The PDK used here is ASAP7 with modified .lib files: the timing, capacitance and power values were changed, while the .lef, .gds and wire RC files are unchanged. All results below are for the modified .lib, and differ from what the original PDK gives.

==> src/rtl/occ_rom_arbiter.sv <==
// Round-robin arbiter sharing one Occ ROM read port between N_REQ cores.
// One read in flight at a time; a missing ROM response times out with zero data and a sticky error.
module occ_rom_arbiter #(
    parameter int N_REQ   = 2,
    parameter int ADDR_W  = 8,
    parameter int DATA_W  = 32,
    parameter int TIMEOUT = 15
) (
    input  logic                      clk,
    input  logic                      rst_n,
    input  logic [N_REQ-1:0]          req_ce_i,
    input  logic [N_REQ*ADDR_W-1:0]   req_addr_i,
    output logic [DATA_W-1:0]         req_data_o,
    output logic [N_REQ-1:0]          req_valid_o,
    output logic                      ce_rom_Occ_o,
    output logic [ADDR_W-1:0]         addr_rom_Occ_o,
    input  logic [DATA_W-1:0]         data_Occ_i,
    input  logic                      data_Occ_valid_i,
    output logic                      err_o,
    input  logic                      err_clr_i,
    output logic                      busy_o
);

    localparam int IDX_W = (N_REQ > 1) ? $clog2(N_REQ) : 1;
    localparam logic [IDX_W-1:0] LAST_IDX  = IDX_W'(N_REQ - 1);
    localparam logic [7:0]       TIMEOUT_C = 8'(TIMEOUT);

    typedef enum logic [1:0] {IDLE, ISSUE, WAIT, RESP} state_t;

    state_t             state, state_nx;
    logic [IDX_W-1:0]   rr_ptr, grant_idx;
    logic [IDX_W-1:0]   pick, pick_hi, pick_lo;
    logic               found, found_hi, found_lo;
    logic [ADDR_W-1:0]  addr_reg, pick_addr;
    logic [DATA_W-1:0]  data_reg;
    logic [7:0]         cnt;
    logic               err, guard;
    logic               timeout_hit;
    logic [N_REQ-1:0]   grant_oh, req_masked;

    assign grant_oh   = {{(N_REQ-1){1'b0}}, 1'b1} << grant_idx;
    // The core just served is hidden for one IDLE cycle so it can drop ce without being re-granted.
    assign req_masked = req_ce_i & ~(guard ? grant_oh : '0);

    // First requester at or above the pointer wins; otherwise wrap to the lowest one below it.
    always_comb begin
        found_hi = 1'b0;
        found_lo = 1'b0;
        pick_hi  = '0;
        pick_lo  = '0;
        for (int j = N_REQ - 1; j >= 0; j--) begin
            if (req_masked[j]) begin
                if (IDX_W'(j) >= rr_ptr) begin
                    found_hi = 1'b1;
                    pick_hi  = IDX_W'(j);
                end else begin
                    found_lo = 1'b1;
                    pick_lo  = IDX_W'(j);
                end
            end
        end
        pick  = found_hi ? pick_hi : pick_lo;
        found = found_hi | found_lo;
    end

    always_comb begin
        pick_addr = '0;
        for (int k = 0; k < N_REQ; k++) begin
            if (pick == IDX_W'(k)) begin
                pick_addr = req_addr_i[k*ADDR_W +: ADDR_W];
            end
        end
    end

    assign timeout_hit = (state == WAIT) && !data_Occ_valid_i && ((cnt + 8'd1) == TIMEOUT_C);

    always_comb begin
        state_nx       = state;
        ce_rom_Occ_o   = 1'b0;
        req_valid_o    = '0;
        addr_rom_Occ_o = addr_reg;
        req_data_o     = data_reg;
        err_o          = err;
        busy_o         = (state != IDLE);
        case (state)
            IDLE:  if (found) state_nx = ISSUE;
            ISSUE: begin
                ce_rom_Occ_o = 1'b1;
                state_nx     = WAIT;
            end
            WAIT:  if (data_Occ_valid_i || timeout_hit) state_nx = RESP;
            RESP: begin
                req_valid_o = grant_oh;
                state_nx    = IDLE;
            end
            default: state_nx = IDLE;
        endcase
    end

    always_ff @(posedge clk) begin
        if (!rst_n) begin
            state     <= IDLE;
            rr_ptr    <= '0;
            grant_idx <= '0;
            addr_reg  <= '0;
            data_reg  <= '0;
            cnt       <= '0;
            err       <= 1'b0;
            guard     <= 1'b0;
        end else begin
            state <= state_nx;
            case (state)
                IDLE: begin
                    guard <= 1'b0;
                    if (found) begin
                        grant_idx <= pick;
                        addr_reg  <= pick_addr;
                    end
                end
                ISSUE: cnt <= '0;
                WAIT: begin
                    if (data_Occ_valid_i) begin
                        data_reg <= data_Occ_i;
                    end else if (timeout_hit) begin
                        data_reg <= '0;
                    end else begin
                        cnt <= cnt + 8'd1;
                    end
                end
                RESP: begin
                    rr_ptr <= (grant_idx == LAST_IDX) ? '0 : grant_idx + IDX_W'(1);
                    guard  <= 1'b1;
                end
                default: ;
            endcase
            // A timeout in the same cycle as a clear request keeps the flag set.
            if (timeout_hit) begin
                err <= 1'b1;
            end else if (err_clr_i) begin
                err <= 1'b0;
            end
        end
    end

endmodule

==> config.mk <==
export PLATFORM = asap7
export DESIGN_NAME = occ_rom_arbiter
export DESIGN_NICKNAME = d
export VERILOG_FILES = /design/src/rtl/occ_rom_arbiter.sv
export SDC_FILE = /design/constraint.sdc
export NUM_CORES = 1
export LEC_CHECK = 0
export ABC_CLOCK_PERIOD_IN_PS = 290
export BUFFER_PORTS_ARGS = -buffer_cell BUFx4_ASAP7_75t_R
export CORE_MARGIN = 0.75
export CORE_UTILIZATION = 30
export CORNER = TC
export CTS_CLUSTER_DIAMETER = 10
export CTS_CLUSTER_SIZE = 14
export DETAILED_ROUTE_END_ITERATION = 8
export PLACE_DENSITY = 0.54
export SYNTH_ARGS = -nofsm -noshare
export SYNTH_HDL_FRONTEND = slang
export SYNTH_SLANG_ARGS = --single-unit
export TC_NLDM_LIB_FILES = /design/modified/asap7sc7p5t_AO_RVT_TT_nldm_211120.lib /design/modified/asap7sc7p5t_INVBUF_RVT_TT_nldm_220122.lib /design/modified/asap7sc7p5t_OA_RVT_TT_nldm_211120.lib /design/modified/asap7sc7p5t_SIMPLE_RVT_TT_nldm_211120.lib /design/modified/asap7sc7p5t_SEQ_RVT_TT_nldm_220123.lib
==> constraint.sdc <==
# times in ps, capacitances in fF
create_clock -name clk -period 290 [get_ports clk]
set_input_delay 14.5 -clock clk [delete_from_list [all_inputs] [get_ports clk]]
set_output_delay 14.5 -clock clk [all_outputs]
set_load 5 [all_outputs]
==> asap7_excerpts/config.mk <==
# Excerpt of asap7/config.mk
# A value set with ?= is a default, which the design's own settings replace.
export DONT_USE_CELLS          = *x1p*_ASAP7* *xp*_ASAP7*
export DONT_USE_CELLS          += SDF* ICG*
export PLACE_DENSITY ?= 0.60
export MIN_ROUTING_LAYER       ?= M2
export MIN_CLK_ROUTING_LAYER   ?= M4
export MAX_ROUTING_LAYER       ?= M7
==> asap7_excerpts/tech.lef <==
# Excerpt of asap7/lef/asap7_tech_1x_201209.lef
LAYER M1
  TYPE ROUTING ;
  DIRECTION VERTICAL ;
  PITCH 0.036 ;
  WIDTH 0.018 ;
END M1
LAYER M2
  TYPE ROUTING ;
  DIRECTION HORIZONTAL ;
  WIDTH 0.018 ;
  PITCH 0.045 0.036 ;
END M2
LAYER M3
  TYPE ROUTING ;
  DIRECTION VERTICAL ;
  PITCH 0.036 ;
  WIDTH 0.018 ;
END M3
LAYER M4
  TYPE ROUTING ;
  DIRECTION HORIZONTAL ;
  PITCH 0.048 ;
  WIDTH 0.024 ;
END M4
LAYER M5
  TYPE ROUTING ;
  DIRECTION VERTICAL ;
  PITCH 0.048 ;
  WIDTH 0.024 ;
END M5
LAYER M6
  TYPE ROUTING ;
  DIRECTION HORIZONTAL ;
  PITCH 0.064 ;
  WIDTH 0.032 ;
END M6
LAYER M7
  TYPE ROUTING ;
  DIRECTION VERTICAL ;
  PITCH 0.064 ;
  WIDTH 0.032 ;
  TYPE ROUTING ;
  DIRECTION VERTICAL ;
END M7
# Excerpt of asap7/lef/asap7sc7p5t_28_R_1x_220121a.lef
SITE asap7sc7p5t
  CLASS CORE ;
  SIZE 0.054 BY 0.270 ;
END asap7sc7p5t
==> asap7_excerpts/setRC.tcl <==
# Excerpt of asap7/setRC.tcl
# kohm/um and fF/um, for estimates until the routed wires are extracted.
set_layer_rc -layer M2 -resistance 4.62311E-02 -capacitance 1.84542E-01
set_layer_rc -layer M3 -resistance 3.63251E-02 -capacitance 1.53955E-01
set_layer_rc -layer M4 -resistance 2.03083E-02 -capacitance 1.89434E-01
set_layer_rc -layer M5 -resistance 1.93005E-02 -capacitance 1.71593E-01
set_layer_rc -layer M6 -resistance 1.18619E-02 -capacitance 1.76146E-01
set_layer_rc -layer M7 -resistance 1.25311E-02 -capacitance 1.47030E-01
set_wire_rc -signal -resistance 3.23151E-02 -capacitance 1.73323E-01
set_wire_rc -clock -resistance 5.13971E-02 -capacitance 1.44549E-01
==> asap7_excerpts/modified/cells.lib <==
/* modified .lib (not the original values) */
/* Excerpt of the modified library that the flow read. Cells: for some kinds of gate, the type with
   the most instances after synthesis (run 1). Some cells of the worst setup path after synthesis
   (run 1) are included. Some of that path's arcs have their delay table, with only the index points
   near the path's slews and loads. Of an arc's conditions, only those that set its delay on the
   path are kept. The other tables are samples, cut to their first index points. Units and nominal
   conditions, the same in each file, are given once. Everything else is left out. */
/* /design/modified/asap7sc7p5t_AO_RVT_TT_nldm_211120.lib (modified) */
library (asap7sc7p5t_AO_RVT_TT_nldm_211120) {
  delay_model : table_lookup;
  capacitive_load_unit (1,ff);
  leakage_power_unit : "1pW";
  time_unit : "1ps";
  voltage_unit : "1V";
  nom_voltage : 0.7;
  lu_table_template (delay_template_7x7_x1) {
    variable_1 : input_net_transition;
    variable_2 : total_output_net_capacitance;
  }
  power_lut_template (power_template_7x7_x1) {
    variable_1 : input_transition_time;
    variable_2 : total_output_net_capacitance;
  }
  cell (AO221x1_ASAP7_75t_R) {
    area : 0.1458;
    pin (Y) {
      direction : output;
      function : "(A1 * A2) + (B1 * B2) + (C)";
      max_capacitance : 46.08;
      timing () {
        related_pin : "A1";
        timing_sense : positive_unate;
        timing_type : combinational;
        when : "(A2 * !B1 * !B2 * !C)";
        cell_rise (delay_template_7x7_x1) {
          index_1 ("20, 40");
          index_2 ("0.72, 1.44, 2.88");
          values ( \
            "29.9196, 33.5011, 39.7361", \
            "36.0508, 39.6426, 45.8778" \
          );
        }
      }
    }
    pin (A1) {
      direction : input;
      capacitance : 0.47191;
    }
    pin (A2) {
      direction : input;
      capacitance : 0.437606;
    }
    pin (B1) {
      direction : input;
      capacitance : 0.517836;
    }
    pin (B2) {
      direction : input;
      capacitance : 0.484954;
    }
    pin (C) {
      direction : input;
      capacitance : 0.481658;
    }
  }
  cell (AO22x2_ASAP7_75t_R) {
    area : 0.1458;
    leakage_power () {
      value : 188.05;
    }
    pin (Y) {
      direction : output;
      function : "(A1 * A2) + (B1 * B2)";
      max_capacitance : 92.16;
      internal_power () {
        related_pin : "B2";
        when : "(!A1 * !A2 * B1)";
        rise_power (power_template_7x7_x1) {
          index_1 ("5, 10, 20");
          index_2 ("1.44, 2.88");
          values ( \
            "0.234909, 0.246389", \
            "0.229431, 0.240133", \
            "0.216745, 0.227203" \
          );
        }
      }
    }
    pin (A1) {
      direction : input;
      capacitance : 0.510194;
    }
    pin (A2) {
      direction : input;
      capacitance : 0.558678;
    }
    pin (B1) {
      direction : input;
      capacitance : 0.546109;
    }
    pin (B2) {
      direction : input;
      capacitance : 0.584891;
    }
  }
  cell (AOI21x1_ASAP7_75t_R) {
    area : 0.11664;
    pin (Y) {
      direction : output;
      function : "(!A1 * !B) + (!A2 * !B)";
      max_capacitance : 23.04;
      timing () {
        related_pin : "A1";
        timing_sense : negative_unate;
        timing_type : combinational;
        cell_rise (delay_template_7x7_x1) {
          index_1 ("20, 40, 80");
          index_2 ("0.72, 1.44, 2.88");
          values ( \
            "12.7906, 15.9952, 21.5897", \
            "15.7796, 19.5908, 26.254", \
            "19.9804, 24.8853, 33.08" \
          );
        }
      }
    }
    pin (A1) {
      direction : input;
      capacitance : 1.11252;
    }
    pin (A2) {
      direction : input;
      capacitance : 0.963289;
    }
    pin (B) {
      direction : input;
      capacitance : 1.13437;
    }
  }
}
/* /design/modified/asap7sc7p5t_INVBUF_RVT_TT_nldm_220122.lib (modified) */
library (asap7sc7p5t_INVBUF_RVT_TT_nldm_211120) {
  lu_table_template (delay_template_7x7_x1) {
    variable_1 : input_net_transition;
    variable_2 : total_output_net_capacitance;
  }
  power_lut_template (power_template_7x7_x1) {
    variable_1 : input_transition_time;
    variable_2 : total_output_net_capacitance;
  }
  cell (BUFx2_ASAP7_75t_R) {
    area : 0.0729;
    leakage_power () {
      value : 259.209;
    }
    pin (Y) {
      direction : output;
      function : "A";
      max_capacitance : 92.16;
      timing () {
        related_pin : "A";
        timing_sense : positive_unate;
        timing_type : combinational;
        cell_rise (delay_template_7x7_x1) {
          index_1 ("5, 10, 20");
          index_2 ("1.44, 2.88, 5.76");
          values ( \
            "12.8543, 15.371, 19.9061", \
            "14.2036, 16.6675, 21.2857", \
            "16.6558, 19.1363, 23.6513" \
          );
        }
      }
    }
    pin (A) {
      direction : input;
      capacitance : 0.432766;
    }
  }
  cell (INVx1_ASAP7_75t_R) {
    area : 0.04374;
    leakage_power () {
      value : 65.9949;
    }
    pin (Y) {
      direction : output;
      function : "!A";
      max_capacitance : 46.08;
      timing () {
        related_pin : "A";
        timing_sense : negative_unate;
        timing_type : combinational;
        cell_rise (delay_template_7x7_x1) {
          index_1 ("5, 10");
          index_2 ("0.72, 1.44, 2.88");
          values ( \
            "6.63086, 9.4476, 14.9525", \
            "8.35139, 11.1513, 16.6204" \
          );
        }
      }
      internal_power () {
        related_pin : "A";
        rise_power (power_template_7x7_x1) {
          index_1 ("5, 10");
          index_2 ("0.72, 1.44");
          values ( \
            "0.144675, 0.148461", \
            "0.138322, 0.141893" \
          );
        }
      }
    }
    pin (A) {
      direction : input;
      capacitance : 0.644725;
    }
  }
}
/* /design/modified/asap7sc7p5t_OA_RVT_TT_nldm_211120.lib (modified) */
library (asap7sc7p5t_OA_RVT_TT_nldm_211120) {
  lu_table_template (delay_template_7x7_x1) {
    variable_1 : input_net_transition;
    variable_2 : total_output_net_capacitance;
  }
  cell (OA211x2_ASAP7_75t_R) {
    area : 0.11664;
    leakage_power () {
      value : 155.277;
    }
    pin (Y) {
      direction : output;
      function : "(A1 * B * C) + (A2 * B * C)";
      max_capacitance : 92.16;
    }
    pin (A1) {
      direction : input;
      capacitance : 0.463687;
    }
    pin (A2) {
      direction : input;
      capacitance : 0.491063;
    }
    pin (B) {
      direction : input;
      capacitance : 0.374121;
    }
    pin (C) {
      direction : input;
      capacitance : 0.384231;
    }
  }
  cell (OA21x2_ASAP7_75t_R) {
    area : 0.10206;
    pin (Y) {
      direction : output;
      function : "(A1 * B) + (A2 * B)";
      max_capacitance : 92.16;
      timing () {
        related_pin : "A2";
        timing_sense : positive_unate;
        timing_type : combinational;
        cell_rise (delay_template_7x7_x1) {
          index_1 ("20, 40");
          index_2 ("2.88, 5.76");
          values ( \
            "32.5315, 39.7113", \
            "38.6642, 45.8973" \
          );
        }
      }
    }
    pin (A1) {
      direction : input;
      capacitance : 0.52695;
    }
    pin (A2) {
      direction : input;
      capacitance : 0.555646;
    }
    pin (B) {
      direction : input;
      capacitance : 0.544021;
    }
  }
}
/* /design/modified/asap7sc7p5t_SIMPLE_RVT_TT_nldm_211120.lib (modified) */
library (asap7sc7p5t_SIMPLE_RVT_TT_nldm_211120) {
  lu_table_template (delay_template_7x7_x1) {
    variable_1 : input_net_transition;
    variable_2 : total_output_net_capacitance;
  }
  cell (AND2x2_ASAP7_75t_R) {
    area : 0.08748;
    leakage_power () {
      value : 160.271;
    }
    pin (Y) {
      direction : output;
      function : "(A * B)";
      max_capacitance : 92.16;
      timing () {
        related_pin : "A";
        timing_sense : positive_unate;
        timing_type : combinational;
        cell_rise (delay_template_7x7_x1) {
          index_1 ("5, 10, 20");
          index_2 ("1.44, 2.88");
          values ( \
            "17.0708, 20.2186", \
            "18.1349, 21.2732", \
            "20.1629, 23.2959" \
          );
        }
      }
    }
    pin (A) {
      direction : input;
      capacitance : 0.579991;
    }
    pin (B) {
      direction : input;
      capacitance : 0.631586;
    }
  }
  cell (MAJx2_ASAP7_75t_R) {
    area : 0.13122;
    leakage_power () {
      value : 403.114;
    }
    pin (Y) {
      direction : output;
      function : "(A * B) + (A * C) + (B * C)";
      max_capacitance : 92.16;
      timing () {
        related_pin : "A";
        timing_sense : positive_unate;
        timing_type : combinational;
        cell_rise (delay_template_7x7_x1) {
          index_1 ("5, 10, 20");
          index_2 ("1.44, 2.88");
          values ( \
            "18.0994, 21.3111", \
            "19.3314, 22.5367", \
            "22.0331, 25.2259" \
          );
        }
      }
    }
    pin (A) {
      direction : input;
      capacitance : 0.60957;
    }
    pin (B) {
      direction : input;
      capacitance : 1.15026;
    }
    pin (C) {
      direction : input;
      capacitance : 0.97819;
    }
  }
  cell (NAND2x1_ASAP7_75t_R) {
    area : 0.08748;
    leakage_power () {
      value : 168.786;
    }
    pin (Y) {
      direction : output;
      function : "(!A) + (!B)";
      max_capacitance : 46.08;
      timing () {
        related_pin : "A";
        timing_sense : negative_unate;
        timing_type : combinational;
        cell_rise (delay_template_7x7_x1) {
          index_1 ("5, 10, 20");
          index_2 ("0.72, 1.44, 2.88");
          values ( \
            "13.9053, 17.8773, 25.6246", \
            "16.2039, 20.3064, 28.0277", \
            "21.1059, 25.131, 32.9481" \
          );
        }
      }
    }
    pin (A) {
      direction : input;
      capacitance : 1.0991;
    }
    pin (B) {
      direction : input;
      capacitance : 1.09927;
    }
  }
  cell (NOR2x1_ASAP7_75t_R) {
    area : 0.08748;
    leakage_power () {
      value : 77.139;
    }
    pin (Y) {
      direction : output;
      function : "(!A * !B)";
      max_capacitance : 46.08;
      timing () {
        related_pin : "A";
        timing_sense : negative_unate;
        timing_type : combinational;
        cell_rise (delay_template_7x7_x1) {
          index_1 ("5, 10");
          index_2 ("0.72, 1.44, 2.88");
          values ( \
            "7.21701, 9.39869, 13.6966", \
            "8.38622, 10.5851, 14.9054" \
          );
        }
      }
    }
    pin (A) {
      direction : input;
      capacitance : 1.1015;
    }
    pin (B) {
      direction : input;
      capacitance : 1.1189;
    }
  }
  cell (OR4x1_ASAP7_75t_R) {
    area : 0.10206;
    leakage_power () {
      value : 103.927;
    }
    pin (Y) {
      direction : output;
      function : "(A) + (B) + (C) + (D)";
      max_capacitance : 46.08;
    }
    pin (A) {
      direction : input;
      capacitance : 0.631946;
    }
    pin (B) {
      direction : input;
      capacitance : 0.584966;
    }
    pin (C) {
      direction : input;
      capacitance : 0.580644;
    }
    pin (D) {
      direction : input;
      capacitance : 0.601266;
    }
  }
  cell (OR5x1_ASAP7_75t_R) {
    area : 0.11664;
    pin (Y) {
      direction : output;
      function : "(A) + (B) + (C) + (D) + (E)";
      max_capacitance : 46.08;
      timing () {
        related_pin : "D";
        timing_sense : positive_unate;
        timing_type : combinational;
        cell_fall (delay_template_7x7_x1) {
          index_1 ("40, 80");
          index_2 ("1.44, 2.88, 5.76");
          values ( \
            "68.8002, 77.7269, 92.3141", \
            "75.6588, 84.7925, 99.5425" \
          );
        }
      }
    }
    pin (A) {
      direction : input;
      capacitance : 0.547661;
    }
    pin (B) {
      direction : input;
      capacitance : 0.497847;
    }
    pin (C) {
      direction : input;
      capacitance : 0.496086;
    }
    pin (D) {
      direction : input;
      capacitance : 0.496754;
    }
    pin (E) {
      direction : input;
      capacitance : 0.536301;
    }
  }
  cell (XNOR2x2_ASAP7_75t_R) {
    area : 0.16038;
    leakage_power () {
      value : 255.46;
    }
    pin (Y) {
      direction : output;
      function : "(A * B) + (!A * !B)";
      max_capacitance : 92.16;
      timing () {
        related_pin : "A";
        timing_sense : positive_unate;
        timing_type : combinational;
        when : "B";
        cell_rise (delay_template_7x7_x1) {
          index_1 ("5, 10");
          index_2 ("1.44, 2.88");
          values ( \
            "24.3551, 28.4654", \
            "25.6392, 29.7489" \
          );
        }
      }
    }
    pin (A) {
      direction : input;
      capacitance : 0.87539;
    }
    pin (B) {
      direction : input;
      capacitance : 0.846313;
    }
  }
}
/* /design/modified/asap7sc7p5t_SEQ_RVT_TT_nldm_220123.lib (modified) */
library (asap7sc7p5t_SEQ_RVT_TT_nldm_220123) {
  lu_table_template (delay_template_7x7) {
    variable_1 : input_net_transition;
    variable_2 : total_output_net_capacitance;
  }
  power_lut_template (passive_power_template_7x1) {
    variable_1 : input_transition_time;
  }
  cell (DFFHQNx1_ASAP7_75t_R) {
    area : 0.2916;
    leakage_power () {
      value : 266.495;
    }
    pin (QN) {
      direction : output;
      function : "IQN";
      max_capacitance : 46.08;
      timing () {
        related_pin : "CLK";
        timing_sense : non_unate;
        timing_type : rising_edge;
        cell_fall (delay_template_7x7) {
          index_1 ("5, 10");
          index_2 ("1.44, 2.88, 5.76");
          values ( \
            "55.692, 64.8394, 78.5083", \
            "57.6032, 66.7514, 80.4208" \
          );
        }
      }
    }
    pin (CLK) {
      direction : input;
      capacitance : 0.389284;
      internal_power () {
        when : "(!D * !QN)";
        fall_power (passive_power_template_7x1) {
          index_1 ("5, 10");
          values ( \
            "0.579575, 0.576109" \
          );
        }
      }
    }
    pin (D) {
      direction : input;
      capacitance : 0.458234;
    }
    ff (IQN,IQNN) {
      clocked_on : "CLK";
      next_state : "!D";
    }
  }
}
Results with the modified .lib:
======== Cells and area after synthesis (run 1), for the excerpt's cell types ========
cells by type
  cell type                      number  area (sq um)
  INVx1                          57      2.493
  DFFHQNx1                       54      15.746
  AO22x2                         30      4.374
  BUFx2                          22      1.604
  AND2x2                         15      1.312
  NAND2x1                        14      1.225
  OA211x2                        10      1.166
  NOR2x1                         10      0.875
  OR4x1                          5       0.510
  OA21x2                         4       0.408
  AOI21x1                        3       0.350
  AO221x1                        2       0.292
  OR5x1                          2       0.233
  XNOR2x2                        1       0.160
  MAJx2                          1       0.131
  types not in the excerpt (13)  52      5.395
  total                          282     36.275

======== Cell delays on the worst setup path before layout (run 1) ========
OpenSTA, ideal clock, no wires.
start of the path
  kind .................................... reg2reg
  launch clock arrival .................... 0.0 ps
arcs
  cell type  pins       edge in and out  input transition (ps)  output load (fF)  cell delay (ps)
  DFFHQNx1   CLK -> QN  rise -> fall     0.0                    3.86              67.6
  OR5x1      D -> Y     fall -> fall     45.3                   4.03              84.5
  OR4x1      D -> Y     fall -> fall     48.0                   2.56              65.4
  AOI21x1    A1 -> Y    fall -> rise     33.2                   1.60              19.1
  OA21x2     A2 -> Y    rise -> rise     27.5                   3.46              36.3
  AO221x1    A1 -> Y    rise -> rise     24.3                   0.46              29.9
at the end point
  arrival time ............................ 302.8 ps
  data required time ...................... 267.8 ps
  setup slack ............................. -35.0 ps

Results with the modified .lib:
==> run metrics, run 1 <==
status finished clean; worst vdd ir 4736 uV; Finished Layout Cells 497; fill count 569; number of distinct library cell variants in the gate-level netlist after synthesis 28; synthesized-area fraction occupied by ao, oa, aoi and oai cells 0.2613; root buffer selected by CTS BUFx4; syn nets 336; maximum buffer depth of the clock tree 2; sinks on the clock net 54; total wire length 763 um; share of the clock period used by the worst path 0.9936; total track usage 0.06076; die height 12.50 um; total number of vias 2877; basic-gate share of the synthesized area counting and, or, nand and nor cells 0.1644; total power of the final layout 0.5569 mW; Area growth, synth to finish 42.08%; Period minus WS final 288.2 ps; area of the die 156.2 um2; crit end category flip-flop; main combinational cell family by area after synthesis compound AO/OA/AOI/OAI gates; number of hold violations in the final report 0; Clk Latency, worst-skew pair 42 ps; I/O Buffers 98; Hold Path Class in2reg; flop and latch count out of synthesis 54; wire length of the first global-routing pass 1238 um; area share of the leading cell type in the synthesized netlist 0.4341; clock-pin transition on the worst setup and hold timing paths 20 ps; H-tree level count 2; kind of launch point of the worst setup path flip-flop; static leakage 77.21 nW; die boundary width 12.50 um; PnR worst setup slack 1.845 ps; adder-cell share of the synthesized area 0.003617; Warnings, synthesis 1; IO Count 99; vias in the first global route 2869; effective utilization at floorplan 0.3064; final count of negative-setup-slack endpoints 0; standard-cell row count 40; library cell with the largest summed area after synthesis DFFHQNx1; PwrDens 10810 mW/mm2; RSZ-0062 raised after global routing true; DP Wirelength 575.6 um; number of buffers created by CTS 5; number of instances in the synthesized netlist 282; synthesized-area fraction occupied by xor and xnor cells 0.004421; ANT nets after route 0; required time reported for the critical path endpoint 322 ps; Final Max Tran Viols 0; Placer Congestion 0.5730; worst slew pin tran 89.19 ps; fmax 3470 MHz; Setup Crit Path Kind reg2reg; core box area 118.4 um2; final antenna diode count 0; largest cells by area after synthesis DFFHQNx1, AO22x2, INVx1; Via density 5.789; NumNets Final 470; clock tree from TritonCTS built; fraction of the yosys area taken by sequential cells 0.4341; DRC Markers 0; setup skew after layout 2.627 ps; arrival time worst endpoint 320 ps; average cell area after synthesis 0.1286 um2; worst relative slew slack 0.7213; number of violations reported at the end of detailed-routing iteration 0 61; ratio of cells with drive above 1 in the final layout 0.5468; maximum number of pins on one net before global-route repair 33; synthesized area 36.28 um2; maximum fanout count along the critical path 5; number of placed instances with taps included 453; maxcap violations 0; final sum of negative setup slack 0 ps; flip-flop and latch area 15.75 um2; area occupied by multi-input gates 15.73 um2; setup slack after placement -2.052 ps; DR WL/cell 1.535 um; count of TritonRoute iterations in the first routing pass 2; overflow left after global routing 0
path summary, 6_finish.rpt:
path	cells after the start	slack, ps	to	startpoint
hold reg to reg	2	65	req_data_o[23]	req_data_o[23]
setup reg to reg	7	2	cnt[6]	cnt[4]
setup / recovery	7	2	cnt[6]	cnt[4]
hold / removal	2	3	rr_ptr	rst_n
power breakdown:
part / switching (mW) / internal [mW] / total, mW
Combinational: 0.0682 / 0.114 / 0.182
Clock: 0.0611 / 0.0612 / 0.122
Sequential: 0.00729 / 0.245 / 0.252
Total: 0.137 / 0.420 / 0.557
state kept, by name, summed over array words and instances, names as in the netlist:
| register | cells |
|---|---|
| guard | 1 |
| state | 2 |
| rr_ptr | 1 |
| err_o | 1 |
| cnt | 8 |
| req_data_o | 32 |
| grant_idx | 1 |
| addr_rom_Occ_o | 8 |
cell usage after synthesis, drive strengths merged:
library cell and count:
MAJ 1, AO221 2, BUF 27, AOI21 3
AO22 33, AO211 1, AND4 4, AO21 17
AND2 15, INV 57, DFFHQN 54, OA21 4
OR4 5, AOI211 1, OA211 10, OAI21 3
OR3 4, AND3 9, OR2 3, OR5 2
NOR2 10, AO32 2, XNOR2 1, NAND2 14
critical path, stage by stage (launching register included):
cell and delay, ps:
DFFHQNx1 60, OR5x1 66, OR4x1 52, BUFx3 19, AOI21x1 15, OA21x2 33, BUFx3 16, AO21x1 16
what timing repair did:
item | CTS | global route
setup endpoints to repair | 0 | 22
setup buffers | 0 | 3
hold buffers | 32 | 1
endpoints found under the hold margin | 32 | 1
resized for setup | 0 | 1
cells in the final DEF, fill, tap and decap left out, types with 5 or more instances in the layout:
master    count
BUFx2        34
AO22x2       30
AND2x2       15
OA211x2      10
BUFx3        21
OR4x1         5
BUFx4       103
INVx1        57
DFFHQNx1     54
AND3x1        9
AO21x1       16
NAND2x1      14
NOR2x1       10
metrics by stage:
stage	util	hold WS, ps	instance area, um2
after floorplan	-	21.38	36.28
after global placement	0.4064	39.76	48.11
after detailed placement	0.4064	39.85	48.11
after CTS	0.4323	1.416	51.18
after global routing	0.4353	0.5838	51.54
final	0.4353	2.959	51.54
layer usage:
layer  track usage  up-vias  wire length, um
M5         0.02114        0               34
M3          0.1194      169              333
M4         0.02017       47               74
M7               0        -                0
M1               -     1196                -
M2          0.1359     1465              320
M6               0        0                0
layout make-up:
cell class	count	share of cell area
timing repair buffer	154	0.2815
tap	80	0.04526
clock inverter	2	0.002829
inverter	57	0.04837
clock buffer	6	0.01132
sequential	54	0.3055
multi-input combinational	144	0.3052
cell families (layout without fill, tap and decap cells):
group	Yosys count	in the layout
AO/OA/AOI/OAI	76	76
XOR/XNOR	1	1
adder cells (fa/ha/maj)	1	1
buffers and inverters	84	219
flip-flops	54	54
AND/OR/NAND/NOR	66	66
Note: power is estimated with default switching activity, not from simulation.
==> run 2: changes to the inputs <==
--- a/config.mk
+++ b/config.mk
@@ -16,2 +16,3 @@
 export PLACE_DENSITY = 0.54
+export SKIP_LAST_GASP = 1
 export SYNTH_ARGS = -nofsm -noshare
==> constraint.sdc (replaced) <==
# times in ps, capacitances in fF
create_clock -name clk -period 290 [get_ports clk]
set_input_delay 58 -clock clk [delete_from_list [all_inputs] [get_ports clk]]
set_output_delay 58 -clock clk [all_outputs]
set_load 5 [all_outputs]
Results with the modified .lib:
==> run metrics, run 2 (synthesized netlist as in run 1, its figures left out) <==
wire length on M2 315 um (-1.6%); crit end category flip-flop; worst vdd ir 4418 uV (-6.7%); Clk Latency, worst-skew pair 43 ps (about the same); Setup Crit Path Kind reg2reg; clock-pin transition on the worst setup and hold timing paths 23 ps (+2 ps); status complete, but fails checks; effective utilization at floorplan 0.3064 (unchanged); maximum number of pins on one net before global-route repair 33 (unchanged); standard-cell row count 40 (unchanged); final antenna diode count 0 (unchanged); DP Wirelength 576.2 um (+0.10%); kind of launch point of the worst setup path flip-flop; required time reported for the critical path endpoint 322 ps (about the same); wire length of the first global-routing pass 1208 um (-2.4%); most used routing layer M2; R2R setup slack -2 ps (-3 ps); worst stage delay on the critical path 67 ps (about the same); number of violations reported at the end of detailed-routing iteration 0 50 (-18%); die height 12.50 um (unchanged); area of the die 156.2 um2 (unchanged); DR WL/cell 1.631 um (+6.2%); RSZ-0062 raised after global routing true; final count of negative-setup-slack endpoints 3 (+3); final sum of negative setup slack -4.383 ps (-4.383 ps); vias in the first global route 2727 (-4.9%); worst slew pin tran 75.69 ps (-13.50 ps); violated checks negative setup slack; core box area 118.4 um2 (unchanged); detailed-routed wire length on M3 329 um (-1.2%); I/O Buffers 98 (unchanged); area post-placement 48.35 um2 (+0.48%); clock tree from TritonCTS built; static leakage 73.94 nW (-4.2%); overflow left after global routing 0 (unchanged); NumNets Final 439 (-6.6%); cts-stage hold buffer count 0 (-100%); commonest cells after routing, fill and taps aside BUFx4, INVx1, DFFHQNx1, AO22x2, BUFx3; startpoint of the worst hold path data_Occ_i[13]; most common cell after layout, fill and taps aside BUFx4; count of TritonRoute iterations in the first routing pass 3 (+1); number of cells on the worst reg-to-reg path 7 (unchanged); Finished Layout Cells 466 (-6.2%); Area growth, synth to finish 36.37%; worst relative slew slack 0.7635 (+0.04220); PwrDens 11180 mW/mm2 (+3.5%); share of the clock period used by the worst path 1.005 (+0.01183); number of placed instances with taps included 455 (+0.44%); setup skew after layout 2.908 ps (+0.2808 ps); total track usage 0.06023 (-0.0005250); Placer Congestion 0.5609 (-2.1%); total wire length 760 um (-0.39%); post-route design area 49.47 um2 (-4.0%); fmax 3430 MHz (-1.2%); H-tree level count 2 (unchanged); DRC Markers 0 (unchanged); ANT nets after route 0 (unchanged); setup slack after placement -0.2806 ps (+1.771 ps); die boundary width 12.50 um (unchanged); maximum fanout count along the critical path 5 (unchanged); sinks on the clock net 54 (unchanged); total power of the final layout 0.5531 mW (-0.68%); Final Max Tran Viols 0 (unchanged); max FFs per register 32 (unchanged); hold path cells 2 (unchanged); M4 Use GR 0.02227 (+0.002096); maximum buffer depth of the clock tree 2 (unchanged); final core area utilization 0.4179 (-0.01749); number of buffers created by CTS 5 (unchanged); global routing usage on M2 0.1343 (-0.001593); M4 routed WL 74 um (unchanged); GRT M3 Usage 0.1144 (-0.005010); root buffer selected by CTS BUFx4; most frequent cell on the critical path BUFx3; Period minus WS final 291.6 ps (+3.432 ps); arrival time worst endpoint 324 ps (+4 ps); total number of vias 2713 (-5.7%); master of the slowest instance on the critical path OR5x1; smallest hold slack 32.42 ps (+29.46 ps); FF-to-FF Start cnt[0]; Hold Path Class in2reg; PnR worst setup slack -1.587 ps (-3.432 ps); cell chain of the critical path OR5x1, OR4x1, BUFx3, AOI21x1, OA21x2, BUFx3, AO21x1; ratio of cells with drive above 1 in the final layout 0.5104 (-0.03640); Critical R2R Capture cnt[5]; Via density 5.822 (+0.57%); Worst Hold End req_data_o[13]; maxcap violations 0 (unchanged); number of hold violations in the final report 0 (unchanged); IO Count 99 (unchanged)
==> run 2: area by class of cell <==
type	count	area, um2
Fill cell	611	68.92
Sequential cell	54	15.75
Multi-Input combinational cell	144	15.73
Timing Repair Buffer	123	12.36
Inverter	57	2.493
Tap cell	80	2.333
Clock buffer	5	0.5103
Clock inverter	3	0.2916
==> run 2: critical path: cells and delay by family, from the launching register on <==
family	cells	cell delay (ps)
AO/OA/AOI/OAI	3	60
flip-flops	1	61
AND/OR/NAND/NOR	2	124
buffers and inverters	2	35
==> run 2: how the worst max path moves through the flow <==
stage                start  endpoint  slack [ps]  cells after the start
CTS                 cnt[2]    cnt[5]        -0.1                      7
global route        cnt[0]    cnt[4]          -5                      7
finish              cnt[0]    cnt[5]          -2                      7
floorplan           cnt[4]    cnt[1]         -31                      5
global placement    cnt[4]    cnt[5]           4                      7
detailed placement  cnt[4]    cnt[5]        -0.3                      7
==> run 2: timing repair <==
action                                  in CTS  in global routing
pin swaps                                    0                  4
resized for setup                            0                  2
setup buffers                                0                  3
endpoints found under the setup margin       1                 23
==> run 2: routing by layer <==
| layer | up-vias | share of wire |
|---|---|---|
| M1 | 1134 | - |
| M2 | 1384 | 0.41 |
| M3 | 144 | 0.43 |
| M4 | 51 | 0.097 |
| M5 | 0 | 0.053 |
| M6 | 0 | 0 |
| M7 | - | 0 |
==> run 2: power by group <==
group	total (mW)	switching, mW	internal, mW
combinational	0.173	0.0666	0.106
clock	0.128	0.0685	0.0596
sequential	0.252	0.00723	0.245
==> run 3: changes to the inputs <==
- ABC_AREA: unset -> 1
- PLACE_DENSITY: 0.54 -> 0.53
Results with the modified .lib:
==> run metrics, run 3 <==
Area growth, synth to finish 31.20%; NumNets Final 503 (+15%); Reg power frac 0.442 (-0.014); maximum fanout count along the critical path 23 (+18); maximum number of pins on one net before global-route repair 49 (+48%); die height 13.28 um (+6.3%); commonest cells after routing, fill and taps aside BUFx4, INVx1, NOR2x1, OA21x2, DFFHQNx1; final antenna diode count 0 (unchanged); fmax 3634 MHz (+6.0%); combinational power share 0.327 (+0.014); setup skew after layout 3.103 ps (+0.1952 ps); clock tree from TritonCTS built; overflow left after global routing 0 (unchanged); number of buffers created by CTS 5 (unchanged); total number of vias 3042 (+12%); delay-heaviest family, CP flip-flops; H-tree level count 2 (unchanged); number of instances in the synthesized netlist 347 (+23%); most instantiated cells after synthesis INVx1, NOR2x1, OA21x2; Warnings, synthesis 1 (unchanged); total wire length 874 um (+15%); most frequent cell on the critical path NOR2x1; cell internal power dissipation 0.4155 mW (+1.2%); number of violations reported at the end of detailed-routing iteration 0 31 (-38%); Setup Crit Path Kind reg2reg; kind of launch point of the worst setup path flip-flop; core box area 136.7 um2 (+15%); Clk Latency, worst-skew pair 43 ps (about the same); final count of negative-setup-slack endpoints 0 (-3); flop and latch count out of synthesis 54 (unchanged); library cell with the largest summed area after synthesis DFFHQNx1; worst relative slew slack 0.7201 (-0.04341); vias in the first global route 3011 (+10%); maxcap violations 0 (unchanged); ratio of cells with drive above 1 in the final layout 0.4667 (-0.04370); average cell area after synthesis 0.1200 um2 (-6.7%); number of buffer and inverter instances along the worst setup path 2 (unchanged); arrival time worst endpoint 306 ps (-18 ps); RSZ-0062 raised after global routing false; I/O Buffers 98 (unchanged); master of the slowest instance on the critical path DFFHQNx1; worst slew pin tran 89.58 ps (+13.89 ps); total track usage 0.06240 (+0.002163); sinks on the clock net 54 (unchanged); root buffer selected by CTS BUFx4; static leakage 76.12 nW (+2.9%); share of the clock period used by the worst path 0.9488 (-0.05662); PwrDens 10280 mW/mm2 (-8.1%); M4 routed WL 65 um (-12%); maximum buffer depth of the clock tree 2 (unchanged); count of TritonRoute iterations in the first routing pass 2 (-1); die boundary width 13.28 um (+6.3%); DR WL/cell 1.631 um (about the same); worst stage delay on the critical path 77 ps (+10 ps); net switching share of the total power 0.2598 (+0.002504); fraction of the yosys area taken by sequential cells 0.3782 (-0.05593); Period minus WS final 275.2 ps (-16.42 ps); total power of the final layout 0.5615 mW (+1.5%); max FFs per register 32 (unchanged); most common cell in the synthesized netlist INVx1; clock-pin transition on the worst setup and hold timing paths 21 ps (-2 ps); cell chain of the critical path INVx3, AND3x4, OAI21x1, NOR2x1, AOI21x1, NOR2x2, BUFx6f, NOR2x1, OA21x2; status finished clean; crit end category flip-flop; area of the die 176.4 um2 (+13%); net switching power figure 0.1459 mW (+2.5%); wire length on M2 384 um (+22%); smallest hold slack 43.23 ps (+10.81 ps); Placer Congestion 0.5293 (-5.6%); detailed-routed wire length on M3 372 um (+13%); area share of the leading cell type in the synthesized netlist 0.3782 (-0.05593); required time reported for the critical path endpoint 320 ps (-2 ps); largest cells by area after synthesis DFFHQNx1, OA21x2, NOR2x1; syn nets 401 (+19%); worst vdd ir 2311 uV (-48%); Via density 5.675 (-2.5%); DP Wirelength 639.7 um (+11%); IO Count 99 (unchanged); DRC Markers 0 (unchanged); effective utilization at floorplan 0.3047 (-0.001734); dominant synthesized flop cell DFFHQNx1; Final Max Tran Viols 0 (unchanged); number of distinct library cell variants in the gate-level netlist after synthesis 22 (-21%); final sum of negative setup slack 0 ps (+4.383 ps); wire length of the first global-routing pass 1419 um (+17%); synthesized area 41.64 um2 (+15%); number of hold violations in the final report 0 (unchanged); most common cell after layout, fill and taps aside BUFx4; clock share of power 0.230 (-0.002); async set-reset flop share out of synthesis 0 (unchanged); standard-cell row count 43 (+7.5%); Hold Path Class in2reg; ANT nets after route 0 (unchanged)
run 3: changes by cell type in the layout (fill, tap and decap cells not counted), sizes merged, moves of 5 or more:
cell | before | now
INV | 60 | 65
NOR3 | 0 | 10
AO22 | 33 | 0
AOI21 | 3 | 9
OA21 | 4 | 55
NOR2 | 10 | 64
AND3 | 9 | 36
NAND2 | 14 | 3
OA211 | 10 | 1
BUF | 128 | 122
AO21 | 17 | 10
OR4 | 5 | 0
run 3: metal layers:
metal,part of all wire,GRT usage,up-vias
M1,-,-,1288
M2,0.44,0.1471,1536
M3,0.43,0.1112,162
M4,0.074,0.02092,56
M5,0.058,0.02878,0
M6,0,0,0
M7,0,0,-
run 3: per-stage QoR:
step | setup WS [ps] | utilization | cells | instance area (um2)
2_1_floorplan | 9.180 | - | 347 | 41.64
3_3_place_gp | 1.196 | 0.3917 | 525 | 53.54
3_5_place_dp | -0.4623 | 0.3917 | 525 | 53.54
4_1_cts | 2.181 | 0.3974 | 533 | 54.31
5_1_grt | 4.146 | 0.3997 | 536 | 54.63
6_report | 14.83 | 0.3997 | 536 | 54.63
run 3: what timing repair did:
item | CTS | global route
hold buffers | 0 | 0
resized for setup | 0 | 1
setup buffers | 0 | 3
setup endpoints to repair | 0 | 32
run 3: power by group through the flow:
stage | Clock, mW | Sequential, mW | Combinational, mW
after floorplan | 0 | 0.257 | 0.112
after global placement | 0 | 0.258 | 0.182
after detailed placement | 0 | 0.258 | 0.182
after CTS | 0.133 | 0.249 | 0.182
after global routing | 0.140 | 0.249 | 0.190
final | 0.129 | 0.248 | 0.184
run 3: cell families after synthesis:
| group | Yosys count | share of synthesized area |
|---|---|---|
| and+or+nand+nor | 128 | 0.3032 |
| AOI/OAI and AO/OA | 80 | 0.1992 |
| xor gates and xnor gates | 1 | 0.003852 |
| DFF | 54 | 0.3782 |
| buffers and inverters | 84 | 0.1155 |
run 3: area by class of cell:
class / instances / area (um2)
clock buffers: 6 / 0.6269
clock inverters: 2 / 0.1458
fillers: 708 / 82.04
inverters: 63 / 2.829
multi-input cells: 209 / 21.14
flip-flops and latches: 54 / 15.75
well taps: 86 / 2.508
repair buffers: 116 / 11.63
run 3: final timing paths:
kind | start | to | slack [ps] | depth (start not counted)
worst max-delay path | cnt[4] | req_data_o[18] | 15 | 9
worst min register to register | cnt[0] | cnt[0] | 73 | 3
worst max register to register | cnt[4] | req_data_o[18] | 15 | 9
worst min-delay path | err_clr_i | err_o | 43 | 3
run 3: worst register-to-register path: stages, from the launching register on:
cell,delay (ps)
DFFHQNx1,77
INVx3,19
AND3x4,30
OAI21x1,24
NOR2x1,14
AOI21x1,21
NOR2x2,13
BUFx6f,22
NOR2x1,19
OA21x2,24
